==> config.mk <==
export PLATFORM = ihp-sg13g2
export DESIGN_NAME = lsu_mem_port_flat
export DESIGN_NICKNAME = d
export VERILOG_FILES = /design/src/rtl/lsu_mem_port_if.sv /design/src/rtl/lsu_mem_port.sv /design/src/flat_wrapper.sv
export SDC_FILE = /design/constraint.sdc
export NUM_CORES = 1
export LEC_CHECK = 0
export ABC_AREA = 1
export BUFFER_PORTS_ARGS = -buffer_cell sg13g2_buf_1
export CAP_MARGIN = 30
export CORE_MARGIN = 30
export CORE_UTILIZATION = 57
export CTS_CLUSTER_SIZE = 8
export DETAILED_ROUTE_END_ITERATION = 8
export PLACE_DENSITY_LB_ADDON = 0.25
export SYNTH_ARGS = -nofsm -noshare
export SYNTH_HDL_FRONTEND = slang
export SYNTH_SLANG_ARGS = --single-unit
==> constraint.sdc <==
create_clock -name clk -period 2.33 [get_ports clk]
set_input_delay 0 -clock clk [delete_from_list [all_inputs] [get_ports clk]]
set_output_delay 0 -clock clk [all_outputs]
set_load 0.02 [all_outputs]
==> src/rtl/lsu_mem_port_if.sv <==
// Memory-side request/acknowledge bus between the load/store unit and data memory.
interface lsu_mem_port_if;
  logic        m_req;
  logic        m_we;
  logic [9:0]  m_addr;
  logic [3:0]  m_be;
  logic [31:0] m_wdata;
  logic        m_ack;
  logic [31:0] m_rdata;

  modport master (output m_req, m_we, m_addr, m_be, m_wdata,
                  input  m_ack, m_rdata);
  modport slave  (input  m_req, m_we, m_addr, m_be, m_wdata,
                  output m_ack, m_rdata);
endinterface

==> src/rtl/lsu_mem_port.sv <==
// CPU-side load/store initiator: alignment/size check, lane steering,
// req/ack handshake with timeout, sign-extended load return.
module lsu_mem_port #(
  parameter int unsigned TIMEOUT = 255
) (
  input  logic                  clk,
  input  logic                  reset,
  input  logic                  cpu_req,
  input  logic                  cpu_we,
  input  logic [1:0]            cpu_size,
  input  logic [31:0]           cpu_addr,
  input  logic [31:0]           cpu_wdata,
  output logic                  stall,
  output logic                  done,
  output logic [31:0]           rdata,
  output logic                  err,
  output logic [1:0]            fault,
  lsu_mem_port_if.master        mem
);

  typedef enum logic [1:0] {S_IDLE, S_BUSY, S_DONE, S_ERR} state_t;

  state_t      state, state_next;
  logic [15:0] cnt;
  logic        cnt_last;
  logic [1:0]  req_fault;
  logic [3:0]  be_dec;
  logic [31:0] wd_dec;
  logic [1:0]  op_size;
  logic [1:0]  op_lo;
  logic [31:0] load_val;
  logic [15:0] half_v;
  logic [7:0]  byte_v;

  assign cnt_last  = (cnt == 16'(TIMEOUT - 1));
  assign mem.m_req = (state == S_BUSY);

  // Request decode: fault code, byte enables and lane-replicated write data.
  always_comb begin
    req_fault = 2'b00;
    be_dec    = '0;
    wd_dec    = '0;
    case (cpu_size)
      2'b00: begin
        be_dec = 4'b1111;
        wd_dec = cpu_wdata;
        if (cpu_addr[1:0] != 2'b00) req_fault = 2'b01;
      end
      2'b01: begin
        be_dec = cpu_addr[1] ? 4'b1100 : 4'b0011;
        wd_dec = {2{cpu_wdata[15:0]}};
        if (cpu_addr[0]) req_fault = 2'b01;
      end
      2'b10: begin
        be_dec = 4'b0001 << cpu_addr[1:0];
        wd_dec = {4{cpu_wdata[7:0]}};
      end
      default: req_fault = 2'b10;
    endcase
  end

  // Load lane extraction and sign extension from the latched access shape.
  always_comb begin
    load_val = '0;
    half_v   = op_lo[1] ? mem.m_rdata[31:16] : mem.m_rdata[15:0];
    byte_v   = '0;
    case (op_lo)
      2'b00:   byte_v = mem.m_rdata[7:0];
      2'b01:   byte_v = mem.m_rdata[15:8];
      2'b10:   byte_v = mem.m_rdata[23:16];
      default: byte_v = mem.m_rdata[31:24];
    endcase
    case (op_size)
      2'b00:   load_val = mem.m_rdata;
      2'b01:   load_val = {{16{half_v[15]}}, half_v};
      2'b10:   load_val = {{24{byte_v[7]}}, byte_v};
      default: load_val = '0;
    endcase
  end

  // State register.
  always_ff @(posedge clk) begin
    if (reset) state <= S_IDLE;
    else       state <= state_next;
  end

  // Next-state and handshake outputs.
  always_comb begin
    state_next = state;
    stall      = 1'b0;
    done       = 1'b0;
    err        = 1'b0;
    case (state)
      S_IDLE: begin
        stall = cpu_req;
        if (cpu_req) state_next = (req_fault != 2'b00) ? S_ERR : S_BUSY;
      end
      S_BUSY: begin
        stall = 1'b1;
        if (mem.m_ack)     state_next = S_DONE;
        else if (cnt_last) state_next = S_ERR;
      end
      S_DONE: begin
        done       = 1'b1;
        state_next = S_IDLE;
      end
      default: begin
        err        = 1'b1;
        state_next = S_IDLE;
      end
    endcase
  end

  // Access latching, timeout counting, load capture and fault reporting.
  always_ff @(posedge clk) begin
    if (reset) begin
      rdata       <= '0;
      fault       <= 2'b00;
      cnt         <= '0;
      mem.m_we    <= 1'b0;
      mem.m_addr  <= '0;
      mem.m_be    <= '0;
      mem.m_wdata <= '0;
      op_size     <= 2'b00;
      op_lo       <= 2'b00;
    end else begin
      case (state)
        S_IDLE: begin
          if (cpu_req) begin
            if (req_fault != 2'b00) begin
              fault <= req_fault;
            end else begin
              fault       <= 2'b00;
              cnt         <= '0;
              mem.m_we    <= cpu_we;
              mem.m_addr  <= cpu_addr[11:2];
              mem.m_be    <= be_dec;
              mem.m_wdata <= wd_dec;
              op_size     <= cpu_size;
              op_lo       <= cpu_addr[1:0];
            end
          end
        end
        S_BUSY: begin
          if (mem.m_ack) begin
            rdata <= mem.m_we ? 32'h0 : load_val;
            cnt   <= '0;
          end else if (cnt_last) begin
            fault <= 2'b11;
            cnt   <= '0;
          end else begin
            cnt <= cnt + 16'd1;
          end
        end
        default: ;
      endcase
    end
  end

endmodule

==> src/flat_wrapper.sv <==
// flat-port wrapper written by rule: the top's interface ports become plain ports
module lsu_mem_port_flat 
#(
  parameter int unsigned TIMEOUT = 255
)
  (clk, reset, cpu_req, cpu_we, cpu_size, cpu_addr, cpu_wdata, stall, done, rdata, err, fault, mem_m_req, mem_m_we, mem_m_addr, mem_m_be, mem_m_wdata, mem_m_ack, mem_m_rdata);
  lsu_mem_port_if mem_i ();
  input  logic clk;
  input  logic reset;
  input  logic cpu_req;
  input  logic cpu_we;
  input  logic [1:0] cpu_size;
  input  logic [31:0] cpu_addr;
  input  logic [31:0] cpu_wdata;
  output logic stall;
  output logic done;
  output logic [31:0] rdata;
  output logic err;
  output logic [1:0] fault;
  output wire logic [$bits(mem_i.m_req)-1:0] mem_m_req;
  output wire logic [$bits(mem_i.m_we)-1:0] mem_m_we;
  output wire logic [$bits(mem_i.m_addr)-1:0] mem_m_addr;
  output wire logic [$bits(mem_i.m_be)-1:0] mem_m_be;
  output wire logic [$bits(mem_i.m_wdata)-1:0] mem_m_wdata;
  input wire logic [$bits(mem_i.m_ack)-1:0] mem_m_ack;
  input wire logic [$bits(mem_i.m_rdata)-1:0] mem_m_rdata;
  assign mem_m_req = mem_i.m_req;
  assign mem_m_we = mem_i.m_we;
  assign mem_m_addr = mem_i.m_addr;
  assign mem_m_be = mem_i.m_be;
  assign mem_m_wdata = mem_i.m_wdata;
  assign mem_i.m_ack = mem_m_ack;
  assign mem_i.m_rdata = mem_m_rdata;
  lsu_mem_port #(.TIMEOUT(TIMEOUT)) u_core (.clk(clk), .reset(reset), .cpu_req(cpu_req), .cpu_we(cpu_we), .cpu_size(cpu_size), .cpu_addr(cpu_addr), .cpu_wdata(cpu_wdata), .stall(stall), .done(done), .rdata(rdata), .err(err), .fault(fault), .mem(mem_i));
endmodule
==> ihp-sg13g2_excerpts/config.mk <==
# Excerpt of ihp-sg13g2/config.mk
# The design's config.mk overrides what is set with ?=.
export DONT_USE_CELLS += \
sg13g2_lgcp_1 \
sg13g2_sighold \
sg13g2_slgcp_1 \
sg13g2_dfrbp_2
export IO_PLACER_V ?= Metal2
export IO_PLACER_H ?= Metal3
export MIN_ROUTING_LAYER    ?= Metal2
export MAX_ROUTING_LAYER    ?= Metal5
==> ihp-sg13g2_excerpts/tech.lef <==
# Excerpt of ihp-sg13g2/lef/sg13g2_tech.lef
LAYER Metal1
  TYPE ROUTING ;
  DIRECTION HORIZONTAL ;
  PITCH 0.42 ;
  WIDTH 0.16 ;
END Metal1
LAYER Metal2
  TYPE ROUTING ;
  DIRECTION VERTICAL ;
  PITCH 0.48 ;
  WIDTH 0.20 ;
END Metal2
LAYER Metal3
  TYPE ROUTING ;
  DIRECTION HORIZONTAL ;
  PITCH 0.42 ;
  WIDTH 0.20 ;
END Metal3
LAYER Metal4
  TYPE ROUTING ;
  DIRECTION VERTICAL ;
  PITCH 0.48 ;
  WIDTH 0.20 ;
END Metal4
LAYER Metal5
  TYPE ROUTING ;
  DIRECTION HORIZONTAL ;
  PITCH 0.42 ;
  WIDTH 0.20 ;
END Metal5
# Excerpt of ihp-sg13g2/lef/sg13g2_stdcell.lef
SITE CoreSite
  CLASS CORE ;
  SIZE 0.48 BY 3.78 ;
END CoreSite
==> ihp-sg13g2_excerpts/setRC.tcl <==
# Excerpt of ihp-sg13g2/setRC.tcl
# kohm/um and pF/um, for estimates until the routed wires are extracted.
set_layer_rc -layer Metal2 -resistance 2.53519E-03 -capacitance 1.69121E-04
set_layer_rc -layer Metal3 -resistance 1.54329E-03 -capacitance 1.82832E-04
set_layer_rc -layer Metal4 -resistance 6.31424E-04 -capacitance 1.66454E-04
set_layer_rc -layer Metal5 -resistance 6.84051E-04 -capacitance 8.57431E-05
set_wire_rc -signal -resistance 2.07259E-03 -capacitance 1.73072E-04
set_wire_rc -clock -resistance 2.48603E-03 -capacitance 1.44812E-04
==> ihp-sg13g2_excerpts/cells.lib <==
/* Excerpt of the cell library that the flow read, with its values unchanged. Cells: for some kinds
   of gate, the type with the most total area after synthesis of run 1. It also covers part of the
   worst setup path after layout of run 1. Delay tables are given for some arcs of that path.
   Further tables are examples, with their first few index points only. Other cells, attributes and
   tables are omitted. */
/* ihp-sg13g2/lib/sg13g2_stdcell_typ_1p20V_25C.lib */
library (sg13g2_stdcell_typ_1p20V_25C) {
  delay_model : table_lookup;
  capacitive_load_unit (1,pf);
  leakage_power_unit : "1pW";
  time_unit : "1ns";
  voltage_unit : "1V";
  nom_temperature : 25;
  nom_voltage : 1.2;
  operating_conditions (sg13g2_stdcell_typ_1p20V_25C) {
    process : 1;
    temperature : 25;
    voltage : 1.2;
  }
  power_lut_template (POWER_7x7ds1) {
    variable_1 : input_transition_time;
    variable_2 : total_output_net_capacitance;
  }
  lu_table_template (TIMING_DELAY_7x7ds1) {
    variable_1 : input_net_transition;
    variable_2 : total_output_net_capacitance;
  }
  power_lut_template (passive_POWER_7x1ds1) {
    variable_1 : input_transition_time;
  }
  cell (sg13g2_a21oi_1) {
    area : 9.072;
    cell_leakage_power : 114.477;
    pin (Y) {
      direction : "output";
      function : "!((A1*A2)+B1)";
      internal_power () {
        related_pin : "B1";
        rise_power (POWER_7x7ds1) {
          index_1 ("0.0186, 0.0966, 0.174");
          index_2 ("0.001, 0.0234, 0.039");
          values ( \
            "0.00220478, 0.00264468, 0.0026041", \
            "0.00214634, 0.00240001, 0.00244723", \
            "0.00229774, 0.00232475, 0.00238325" \
          );
        }
      }
    }
    pin (A1) {
      direction : "input";
      capacitance : 0.00301392;
    }
    pin (A2) {
      direction : "input";
      capacitance : 0.00304949;
    }
    pin (B1) {
      direction : "input";
      capacitance : 0.00287829;
    }
  }
  cell (sg13g2_buf_1) {
    area : 7.2576;
    pin (X) {
      direction : "output";
      function : "A";
      timing () {
        related_pin : "A";
        timing_sense : positive_unate;
        timing_type : combinational;
        cell_rise (TIMING_DELAY_7x7ds1) {
          index_1 ("0.0186, 0.0966, 0.174, 0.3294, 0.6408, 1.263, 2.5074");
          index_2 ("0.001, 0.0234, 0.039, 0.0648, 0.108, 0.18, 0.3");
          values ( \
            "0.0497009, 0.115315, 0.158891, 0.230819, 0.350969, 0.551218, 0.884669", \
            "0.0829743, 0.149228, 0.192875, 0.26469, 0.385024, 0.585176, 0.91895", \
            "0.103788, 0.170779, 0.214343, 0.286279, 0.406452, 0.606907, 0.940268", \
            "0.132908, 0.202704, 0.246186, 0.317797, 0.437829, 0.63809, 0.971759", \
            "0.172056, 0.249008, 0.292117, 0.363637, 0.483223, 0.683356, 1.01661", \
            "0.224761, 0.315172, 0.358203, 0.429152, 0.5489, 0.747993, 1.08054", \
            "0.295565, 0.406667, 0.45348, 0.525325, 0.64542, 0.845755, 1.1786" \
          );
        }
      }
    }
    pin (A) {
      direction : "input";
      capacitance : 0.00226339;
    }
  }
  cell (sg13g2_dfrbpq_1) {
    area : 48.9888;
    cell_leakage_power : 510.516;
    pin (Q) {
      direction : "output";
      function : "IQ";
    }
    pin (CLK) {
      direction : "input";
      capacitance : 0.00276968;
      internal_power () {
        rise_power (passive_POWER_7x1ds1) {
          index_1 ("0.0186, 0.0966");
          values ( \
            "0.0110468, 0.0106605" \
          );
        }
      }
    }
    pin (D) {
      direction : "input";
      capacitance : 0.00141962;
    }
    pin (RESET_B) {
      direction : "input";
      capacitance : 0.00508666;
    }
    ff (IQ,IQN) {
      clear : "RESET_B'";
      clocked_on : "CLK";
      next_state : "D";
    }
  }
  cell (sg13g2_nand2_1) {
    area : 7.2576;
    cell_leakage_power : 81.2456;
    pin (Y) {
      direction : "output";
      function : "!(A*B)";
      timing () {
        related_pin : "A";
        timing_sense : negative_unate;
        timing_type : combinational;
        cell_fall (TIMING_DELAY_7x7ds1) {
          index_1 ("0.0186, 0.0966, 0.174, 0.3294, 0.6408, 1.263, 2.5074");
          index_2 ("0.001, 0.0234, 0.039, 0.0648, 0.108, 0.18, 0.3");
          values ( \
            "0.0301493, 0.124142, 0.187883, 0.29313, 0.469409, 0.762919, 1.25192", \
            "0.0529312, 0.165599, 0.230177, 0.335584, 0.511926, 0.805905, 1.2946", \
            "0.0657727, 0.201198, 0.27019, 0.377409, 0.55381, 0.84744, 1.33675", \
            "0.083334, 0.257155, 0.338092, 0.455491, 0.636576, 0.930417, 1.41947", \
            "0.108238, 0.339725, 0.442995, 0.58445, 0.789091, 1.09727, 1.58804", \
            "0.142924, 0.458353, 0.594399, 0.778627, 1.03151, 1.38982, 1.91688", \
            "0.191579, 0.617376, 0.80621, 1.05328, 1.38733, 1.84044, 2.47157" \
          );
        }
      }
    }
    pin (A) {
      direction : "input";
      capacitance : 0.00288593;
    }
    pin (B) {
      direction : "input";
      capacitance : 0.00297812;
    }
  }
  cell (sg13g2_o21ai_1) {
    area : 9.072;
    cell_leakage_power : 126.64;
    pin (Y) {
      direction : "output";
      function : "!((A1+A2)*B1)";
    }
    pin (A1) {
      direction : "input";
      capacitance : 0.00337155;
    }
    pin (A2) {
      direction : "input";
      capacitance : 0.0033406;
    }
    pin (B1) {
      direction : "input";
      capacitance : 0.00320963;
    }
  }
}
**Cells and area after synthesis of run 1, for the excerpt's cell types**

Cells by type:

| cell | count | area (sq um) |
|---|---|---|
| dfrbpq_1 | 103 | 5045.8 |
| a21oi_1 | 96 | 870.9 |
| nand2_1 | 113 | 820.1 |
| o21ai_1 | 89 | 807.4 |
| buf_1 | 22 | 159.7 |
| types not in the excerpt (24) | 257 | 2388.6 |
| all cells | 680 | 10092.6 |

**Worst setup path after layout of run 1, arc by arc**

Loads are pin plus wire capacitance. Wire resistance can move a delay away from a plain table lookup.

- Path type: register to register
- Launch clock arrival: 0.3321 ns

Arc by arc:

| cell | pins | edge in and out | input wire delay (ns) | input transition (ns) | fanout | load capacitance (pF) | arc delay (ns) |
|---|---|---|---|---|---|---|---|
| dfrbpq_1 | CLK -> Q | rise -> rise | 0.0000 | 0.0364 | 4 | 0.0200 | 0.2201 |
| inv_1 | A -> Y | rise -> fall | 0.0002 | 0.0885 | 2 | 0.0098 | 0.0671 |
| nor2_2 | B -> Y | fall -> rise | 0.0000 | 0.0481 | 6 | 0.0240 | 0.1137 |
| nand2_1 | A -> Y | rise -> fall | 0.0003 | 0.1161 | 5 | 0.0342 | 0.2194 |
| nor2_2 | B -> Y | fall -> rise | 0.0011 | 0.2056 | 7 | 0.0324 | 0.2005 |
| buf_1 | A -> X | rise -> rise | 0.0007 | 0.1722 | 6 | 0.0327 | 0.1958 |
| buf_1 | A -> X | rise -> rise | 0.0005 | 0.1393 | 6 | 0.0424 | 0.2140 |
| nand2_2 | B -> Y | rise -> fall | 0.0004 | 0.1780 | 1 | 0.0089 | 0.0939 |
| a21oi_2 | A1 -> Y | fall -> rise | 0.0001 | 0.0557 | 1 | 0.0051 | 0.0670 |
| dlygate4sd3_1 | A -> X | rise -> rise | 0.0001 | 0.0681 | 1 | 0.0032 | 0.3784 |

- Arrival: 2.1055 ns
- Data required time: 2.5457 ns
- Slack: 0.4402 ns

==> results.sh, run 1 <==
export IMPL_status="finished, violations left"
export IMPL_violations="fanout limit"
export IMPL_synth_cell_type_count=29
export IMPL_taps=0
export IMPL_rows=35
export IMPL_grt_usage=0.103
export IMPL_arrival_ps=2110
export IMPL_hold_viol_final=0
export IMPL_n_fill_cell=727
export IMPL_crit_chain="inv_1, nor2_2, nand2_1, nor2_2, buf_1, buf_1, nand2_2, a21oi_2, dlygate4sd3_1"
export IMPL_avgRoutedWirePerCell_um=26.8
export IMPL_globalRoute_totalOverflow=0
export IMPL_cts_buffer_depth=2
export IMPL_num_vias=6257
export IMPL_io_pins=188
export IMPL_hold_slack_ps=31.0
export IMPL_hold_class="input pin to flop"
export IMPL_fmax_mhz=529
export IMPL_max_stage_delay_ps=380
export IMPL_rsz0062_at_grt="false"
export IMPL_final_cell_mix="buf_1 (218), nand2_1 (113), dfrbpq_1 (103), tiehi (103), a21oi_1 (96)"
export IMPL_ys_seq_area_frac=0.500
export IMPL_avgSynthCellArea_um2=14.8
export IMPL_start_util=0.576
export IMPL_hpwl_um=20500
export IMPL_slew_viol_final=0
export IMPL_area_growth_pct=36.9
export IMPL_htreeDepth=4
export IMPL_netlist_instances=680
export IMPL_grt_pass1_wl_um=43000
export IMPL_ir_drop_mv=4.29
export IMPL_period_needed_ps=1890
export IMPL_n_antenna_cell=0
export IMPL_ant_nets=0
export IMPL_drv_fanout=1
export IMPL_cts_sinks=103
export IMPL_place_congestion=0.561
export IMPL_dieArea_mm2=0.0373
export IMPL_antenna_found_initial=0
export IMPL_power_share_switching=0.213
export IMPL_p_sw_mw=0.894
export IMPL_drive_above_1_share=0.0605
export IMPL_drv_cap=0
export IMPL_wl_um=28800
export IMPL_skew_ps=6.49
export IMPL_dr_pass1_iters=4
export IMPL_drt_initial_drc_count=585
export IMPL_pwr_share_clk=0.235
export IMPL_p_leak_nw=325
export IMPL_fin_tns_setup_ps=0
export IMPL_min_period_over_period=0.811
export IMPL_crit_type="flop to flop"
export IMPL_seqPwrFrac=0.612
export IMPL_postLayoutCoreUtil=0.789
export IMPL_yosys_warnings=1
export IMPL_insertion_delay_ps=340
export IMPL_coreArea_mm2=0.0175
export IMPL_port_buffers=167
export IMPL_die_w_um=193
export IMPL_power_density_mw_per_mm2=304
export IMPL_chipHeight_um=193
export IMPL_syn_area_mm2=0.0101
export IMPL_tightest_slew_ps=364
export IMPL_drc_errors=0
export IMPL_metal3_length_um=10600
export IMPL_intPower_mw=3.30
export IMPL_cts_tree="built"
export IMPL_clk_transition_reported_paths_ps=40
export IMPL_relSlewSlack=0.855
export IMPL_vias_per_cell=5.83
export IMPL_crit_path_end_kind="flop"
export IMPL_nets=1170
export IMPL_wl_metal2_um=14800
export IMPL_ys_seq_elements=103
export IMPL_setup_viol=0
export IMPL_cpMaxStageDelayCell="dlygate4sd3_1"
export IMPL_crit_required_ps=2550
export IMPL_grt_pass1_vias=5995
export IMPL_combPwrFrac=0.153
export IMPL_cts_buffers=17
export IMPL_grt_max_degree=17
export IMPL_root_buffer="buf_4"
export IMPL_final_common_cell="buf_1"
export IMPL_wl_metal4_um=3320
export IMPL_cp_max_fo=7
export IMPL_cp_start_kind="flop"
stage by stage:
| step | area [µm²] | total power, mW | setup WS, ps | instances |
|---|---|---|---|---|
| 3_5_place_dp | 11900 | 3.11 | 708 | 959 |
| 6_report | 13800 | 4.20 | 440 | 1074 |
| 3_3_place_gp | 11900 | 3.09 | 776 | 959 |
| 5_1_grt | 13800 | 4.33 | 291 | 1074 |
| 2_1_floorplan | 10800 | 2.94 | 1070 | 782 |
| 4_1_cts | 13800 | 4.18 | 465 | 1074 |
Yosys cell counts:
cell type,n,area [µm²]
a21o_2,1,14.5
a21oi_1,96,871
a21oi_2,11,160
a221oi_1,8,116
a22oi_1,25,271
and2_1,2,18.1
and2_2,1,10.9
buf_1,22,160
buf_16,1,45.4
buf_2,6,54.4
buf_4,6,87.1
buf_8,6,142
dfrbpq_1,103,5050
inv_1,72,392
inv_2,6,43.5
inv_4,1,10.9
nand2_1,113,820
nand2_2,14,152
nand2b_1,9,81.6
nand3_1,11,99.8
nand4_1,2,21.8
nor2_1,28,203
nor2_2,12,131
nor2b_1,14,127
nor3_1,16,145
nor3_2,2,32.7
nor4_1,2,21.8
o21ai_1,89,807
tiehi,1,7.26
registers in the layout, summed over array words and instances (netlist names):
| name | flops |
|---|---|
| u_core.state | 2 |
| u_core.mem.m_addr | 10 |
| u_core.mem.m_be | 4 |
| u_core.fault | 2 |
| u_core.cnt | 16 |
| u_core.op_lo | 2 |
| u_core.rdata | 32 |
| u_core.op_size | 2 |
| u_core.mem.m_we | 1 |
| u_core.mem.m_wdata | 32 |
worst max-delay path, delay by kind of cell, from the launching register on:
kind	cells	cell delay, ps
buffers and inverters	4	860
and+or+nand+nor	4	620
DFF	1	220
AOI/OAI and AO/OA	1	70
final cells by class:
type                    count  area (µm²)  area share
tie cells                 103         748      0.0541
inverters                  79         446      0.0323
flip-flops and latches    103        5050       0.365
repair buffers            307        3040       0.220
clock inverters             9        49.0     0.00354
multi-input cells         456        4110       0.297
clock buffers              17         392      0.0284
power groups by stage:
stage | logic [mW] | clock network [mW] | registers [mW]
6_report | 0.642 | 0.988 | 2.57
5_1_grt | 0.702 | 1.06 | 2.57
2_1_floorplan | 0.302 | 0 | 2.64
3_3_place_gp | 0.504 | 0 | 2.59
3_5_place_dp | 0.517 | 0 | 2.59
4_1_cts | 0.618 | 0.993 | 2.56
worst paths after layout:
check,slack (ps),end,depth (start not counted),from
setup / recovery,440,u_core.rdata[24],9,u_core.state[0]
hold / removal,30,u_core.rdata[13],5,mem_m_rdata[13]
setup reg to reg,440,u_core.rdata[24],9,u_core.state[0]
hold reg to reg,280,u_core.mem.m_addr[6],2,u_core.mem.m_addr[6]
per-layer routing:
layer / vias up / track usage / part of all wire
Metal5: - / 0 / 0.0017
Metal4: 8 / 0.0241 / 0.12
Metal1: 3026 / - / -
Metal2: 2837 / 0.276 / 0.52
Metal3: 386 / 0.131 / 0.37
timing repair:
| item | CTS | global route |
|---|---|---|
| setup buffers | 0 | 0 |
| resized for setup | 0 | 0 |
| hold buffers | 89 | 0 |
| hold endpoints to repair | 80 | 0 |
logic make-up (layout without fill, tap and decap cells):
kind of cell           after synthesis  after routing  share of synthesized area
AOI/OAI and AO/OA                  230            230                      0.222
buffers and inverters              120            412                     0.0926
DFF                                103            103                      0.500
other                                1            103                   0.000719
and+or+nand+nor                    226            226                      0.185
Note: power is estimated with default switching activity, not from simulation.
==> run 2, diff against run 1 <==
--- a/config.mk
+++ b/config.mk
@@ -9,7 +9,7 @@
 export BUFFER_PORTS_ARGS = -buffer_cell sg13g2_buf_1
 export CAP_MARGIN = 30
 export CORE_MARGIN = 30
-export CORE_UTILIZATION = 57
+export CORE_UTILIZATION = 48
 export CTS_CLUSTER_SIZE = 8
 export DETAILED_ROUTE_END_ITERATION = 8
 export PLACE_DENSITY_LB_ADDON = 0.25
==> constraint.sdc (replaced) <==
create_clock -name clk -period 1.55 [get_ports clk]
set_input_delay 0 -clock clk [delete_from_list [all_inputs] [get_ports clk]]
set_output_delay 0 -clock clk [all_outputs]
set_load 0.02 [all_outputs]
==> results.sh, run 2 (synthesis results as in run 1) <==
export IMPL_hpwl_um=20400
export IMPL_ant_nets=0
export IMPL_placed_area_mm2=0.0121
export IMPL_p_sw_mw=1.43
export IMPL_cts_tree="built"
export IMPL_taps=0
export IMPL_violations="fanout limit"
export IMPL_drive_above_1_share=0.0709
export IMPL_root_buffer="buf_8"
export IMPL_p_leak_nw=508
export IMPL_setup_viol=0
export IMPL_postLayoutCoreUtil=0.671
export IMPL_final_common_cell="buf_1"
export IMPL_htreeDepth=4
export IMPL_seqPwrFrac=0.540
export IMPL_antenna_found_initial=0
export IMPL_wl_metal4_um=1690
export IMPL_n_antenna_cell=0
export IMPL_cp_num_buf_inv=4
export IMPL_grt_max_degree=17
export IMPL_final_cell_mix="buf_1 (216), nand2_1 (113), dfrbpq_1 (103), tiehi (103), a21oi_1 (96)"
export IMPL_avgRoutedWirePerCell_um=25.2
export IMPL_area_growth_pct=38.0
export IMPL_grt_pass1_wl_um=40200
export IMPL_io_pins=188
export IMPL_rows=38
export IMPL_vias_per_cell=5.39
export IMPL_drc_errors=0
export IMPL_drt_initial_drc_count=325
export IMPL_cpMaxStageDelayCell="dfrbpq_1"
export IMPL_period_needed_ps=1390
export IMPL_cts_sinks=103
export IMPL_tightest_slew_ps=418
export IMPL_dr_pass1_iters=5
export IMPL_fin_area_mm2=0.0139
export IMPL_nets=1154
export IMPL_die_w_um=205
export IMPL_place_ws_ps=170
export IMPL_power_density_mw_per_mm2=514
export IMPL_grt_pass1_vias=5740
export IMPL_drv_fanout=1
export IMPL_wl_metal2_um=14400
export IMPL_fin_tns_setup_ps=0
export IMPL_min_period_over_period=0.898
export IMPL_max_stage_delay_ps=230
export IMPL_postCtsSetupBuffers=0
export IMPL_skew_ps=6.91
export IMPL_setup_slack_ps=158
export IMPL_cp_top_family="buffers and inverters"
export IMPL_intPower_mw=5.72
export IMPL_port_buffers=167
export IMPL_hold_viol_final=0
export IMPL_place_congestion=0.560
export IMPL_start_util=0.486
export IMPL_cts_buffers=17
export IMPL_metal3_length_um=10500
export IMPL_cts_buffer_depth=2
export IMPL_cp_start_kind="flop"
export IMPL_insertion_delay_ps=300
export IMPL_top_regs="u_core.mem.m_wdata (32), u_core.rdata (32), u_core.cnt (16)"
export IMPL_combPwrFrac=0.129
export IMPL_cp_max_fo=8
export IMPL_arrival_ps=1560
export IMPL_crit_chain="nor2_2, inv_1, nor2b_1, nand2_1, inv_2, buf_1, buf_2, o21ai_1, a21oi_1"
export IMPL_drv_cap=0
export IMPL_rsz0062_at_grt="false"
export IMPL_crit_type="flop to flop"
export IMPL_power_share_switching=0.200
export IMPL_relSlewSlack=0.833
export IMPL_grt_usage=0.0854
export IMPL_ir_drop_mv=8.78
export IMPL_num_vias=5704
export IMPL_crit_required_ps=1720
export IMPL_pwr_share_clk=0.331
export IMPL_status="finished, violations left"
export IMPL_crit_path_end_kind="flop"
export IMPL_dieArea_mm2=0.0420
export IMPL_wl_um=26600
export IMPL_clk_transition_reported_paths_ps=30
export IMPL_fmax_mhz=719
export IMPL_globalRoute_totalOverflow=0
export IMPL_hold_class="input pin to flop"
export IMPL_chipHeight_um=205
export IMPL_coreArea_mm2=0.0208
export IMPL_slew_viol_final=0
export IMPL_maxUsedRoutingLayer="Metal5"
run 2: changes by cell type in the layout (fill, tap and decap cells not counted), sizes merged:
cell / previous run / this run
dlygate4sd3: 89 / 65
buf: 235 / 243
run 2: tightest hold or removal path, delay by kind of cell:
family                 cells  cell delay [ps]
AND/OR/NAND/NOR            1               40
buffers and inverters      2              110
AO/OA/AOI/OAI              2              130
run 2: metrics by stage:
step	hold slack (ps)	cells	power [mW]
6_report	20.7	1058	7.15
3_3_place_gp	204	967	4.68
2_1_floorplan	125	782	4.42
3_5_place_dp	206	967	4.70
4_1_cts	1.52	1058	7.18
5_1_grt	29.8	1058	7.41
run 2: what timing repair did:
action | 4_1_cts | 5_1_grt
hold endpoints to repair | 59 | 0
gates resized for setup | 0 | 1
hold buffers | 65 | 0
setup endpoints to repair | 0 | 1
run 2: worst paths after layout:
kind	from	endpoint	slack, ps	cells past startpoint
worst max-delay path	u_core.state[1]	u_core.mem.m_wdata[22]	160	9
worst min-delay path	mem_m_rdata[24]	u_core.rdata[24]	20	5
worst max register to register	u_core.state[1]	u_core.mem.m_wdata[22]	160	9
worst min register to register	u_core.mem.m_addr[7]	u_core.mem.m_addr[7]	280	2
run 2: routing by layer:
metal | track usage | vias to the layer above
Metal5 | 0 | -
Metal2 | 0.227 | 2494
Metal1 | - | 3000
Metal4 | 0.00619 | 4
Metal3 | 0.121 | 206
run 2: final cells by class:
class                           count  area [µm²]
Clock inverter                      9        49.0
Fill cell                        1061        6830
Clock buffer                       17         749
Sequential cell                   103        5050
Tie cell                          103         748
Timing Repair Buffer              291        2780
Inverter                           79         446
Multi-Input combinational cell    456        4110
run 2: power by group through the flow:
stage	combinational, mW	sequential, mW	clock [mW]
2_1_floorplan	0.455	3.96	0
3_3_place_gp	0.789	3.89	0
3_5_place_dp	0.798	3.90	0
4_1_cts	0.911	3.86	2.40
5_1_grt	1.02	3.88	2.51
6_report	0.923	3.86	2.36
==> run 3, diff against run 2 <==
--- a/config.mk
+++ b/config.mk
@@ -8,7 +8,7 @@
 export ABC_AREA = 1
 export BUFFER_PORTS_ARGS = -buffer_cell sg13g2_buf_1
 export CAP_MARGIN = 30
-export CORE_MARGIN = 30
+export CORE_MARGIN = 35
 export CORE_UTILIZATION = 48
 export CTS_CLUSTER_SIZE = 8
 export DETAILED_ROUTE_END_ITERATION = 8
==> results.sh, run 3 (synthesis results as in run 1) <==
export IMPL_status="finished, violations left"
export IMPL_violations="fanout limit"
export IMPL_n_fill_cell=1033
export IMPL_power_density_mw_per_mm2=513
export IMPL_postCtsSetupBuffers=0
export IMPL_drv_fanout=1
export IMPL_hpwl_um=21100
export IMPL_avgRoutedWirePerCell_um=25.4
export IMPL_port_buffers=167
export IMPL_multiInputGateArea_mm2=0.00411
export IMPL_cts_buffers=17
export IMPL_die_w_um=215
export IMPL_dr_pass1_iters=5
export IMPL_fmax_mhz=705
export IMPL_tightest_slew_ps=412
export IMPL_place_congestion=0.548
export IMPL_taps=0
export IMPL_io_pins=188
export IMPL_arrival_ps=1590
export IMPL_cts_buffer_depth=2
export IMPL_vias_per_cell=5.44
export IMPL_grt_usage=0.0768
export IMPL_num_vias=5788
export IMPL_cp_top_family="buffers and inverters"
export IMPL_max_stage_delay_ps=360
export IMPL_wl_metal2_um=14800
export IMPL_slew_viol_final=0
export IMPL_grt_pass1_vias=5666
export IMPL_p_leak_nw=476
export IMPL_clk_transition_reported_paths_ps=30
export IMPL_p_total_mw=7.15
export IMPL_root_buffer="buf_8"
export IMPL_rsz0062_at_grt="false"
export IMPL_crit_required_ps=1720
export IMPL_cp_num_buf_inv=6
export IMPL_dieArea_mm2=0.0462
export IMPL_nets=1159
export IMPL_skew_ps=14.0
export IMPL_cts_tree="built"
export IMPL_coreArea_mm2=0.0203
export IMPL_final_common_cell="buf_1"
export IMPL_drv_cap=0
export IMPL_start_util=0.498
export IMPL_relSlewSlack=0.836
export IMPL_final_cell_mix="buf_1 (222), nand2_1 (113), dfrbpq_1 (103), tiehi (103), a21oi_1 (96)"
export IMPL_ant_nets=0
export IMPL_rows=37
export IMPL_drive_above_1_share=0.0677
export IMPL_n_antenna_cell=0
export IMPL_grt_pass1_wl_um=39800
export IMPL_fin_tns_setup_ps=0
export IMPL_setup_viol=0
export IMPL_globalRoute_totalOverflow=0
export IMPL_ff_latch_area_mm2=0.00505
export IMPL_area_growth_pct=38.2
export IMPL_insertion_delay_ps=290
export IMPL_ir_drop_mv=16.8
export IMPL_antenna_found_initial=0
export IMPL_grt_max_degree=17
export IMPL_hold_viol_final=0
export IMPL_min_period_over_period=0.915
export IMPL_drt_initial_drc_count=399
export IMPL_cts_sinks=103
export IMPL_place_ws_ps=139
export IMPL_chipHeight_um=215
export IMPL_hold_class="input pin to flop"
export IMPL_setup_slack_ps=131
export IMPL_crit_chain="dlygate4sd3_1, buf_1, nand2_1, nand2_1, nand2_1, nand2_2, inv_1, nand2_1, buf_1, buf_1, buf_1, o21ai_1, a21oi_1"
export IMPL_crit_path_end_kind="flop"
export IMPL_crit_type="input pin to flop"
export IMPL_wl_metal4_um=1460
export IMPL_cp_max_fo=8
export IMPL_htreeDepth=4
export IMPL_cpMaxStageDelayCell="dlygate4sd3_1"
export IMPL_top_regs="u_core.mem.m_wdata (32), u_core.rdata (32), u_core.cnt (16)"
export IMPL_period_needed_ps=1420
export IMPL_wl_um=27000
export IMPL_metal3_length_um=10800
export IMPL_cp_start_kind="input pin"
export IMPL_drc_errors=0
## run 3: what timing repair did
item                                    in CTS  in global routing
endpoints found under the setup margin       0                  1
endpoints found under the hold margin       59                  1
hold buffers                                66                  1
resized for setup                            0                  1
## run 3: area by class of cell
class	instances	share of cell area
Sequential cell	103	0.362
Multi-Input combinational cell	456	0.294
Tie cell	103	0.0536
Clock inverter	9	0.00351
Timing Repair Buffer	296	0.201
Inverter	79	0.0320
Clock buffer	17	0.0537
## run 3: final timing paths
kind	to	startpoint	cells after the start	slack, ps
setup / recovery	u_core.mem.m_addr[9]	cpu_addr[1]	13	130
hold / removal	u_core.rdata[2]	mem_m_rdata[2]	5	20
hold reg to reg	u_core.mem.m_wdata[0]	u_core.mem.m_wdata[0]	2	290
setup reg to reg	u_core.rdata[27]	u_core.op_lo[1]	11	150
## run 3: worst reg2reg max path, stage by stage, from the launching register on
cell,delay [ps]
dfrbpq_1,260
buf_2,170
nand2_2,80
inv_4,70
nor2_2,40
o21ai_1,40
a21o_2,120
and2_2,110
buf_1,170
o21ai_1,120
nand2_2,50
a21oi_2,50
## run 3: through the flow
stage                      util  hold WS, ps  cell area (µm²)  cells
final                     0.688         19.5            13900   1063
after global routing      0.688         4.98            13900   1063
after CTS                 0.687         2.36            13900   1062
after detailed placement  0.595          208            12100    970
after global placement    0.595          204            12100    970
after floorplan               -          125            10800    782
## run 3: layer usage
| metal | GRT usage | part of all wire | vias to the layer above |
|---|---|---|---|
| Metal2 | 0.202 | 0.55 | 2587 |
| Metal4 | 0.00351 | 0.054 | 2 |
| Metal1 | - | - | 3008 |
| Metal5 | 0 | 0.00081 | - |
| Metal3 | 0.112 | 0.40 | 191 |
## run 3: report_power, final
part	switching, mW	internal [mW]	total (mW)
Clock	0.801	1.56	2.36
Combinational	0.568	0.357	0.925
Sequential	0.0570	3.80	3.86
Total	1.43	5.72	7.15
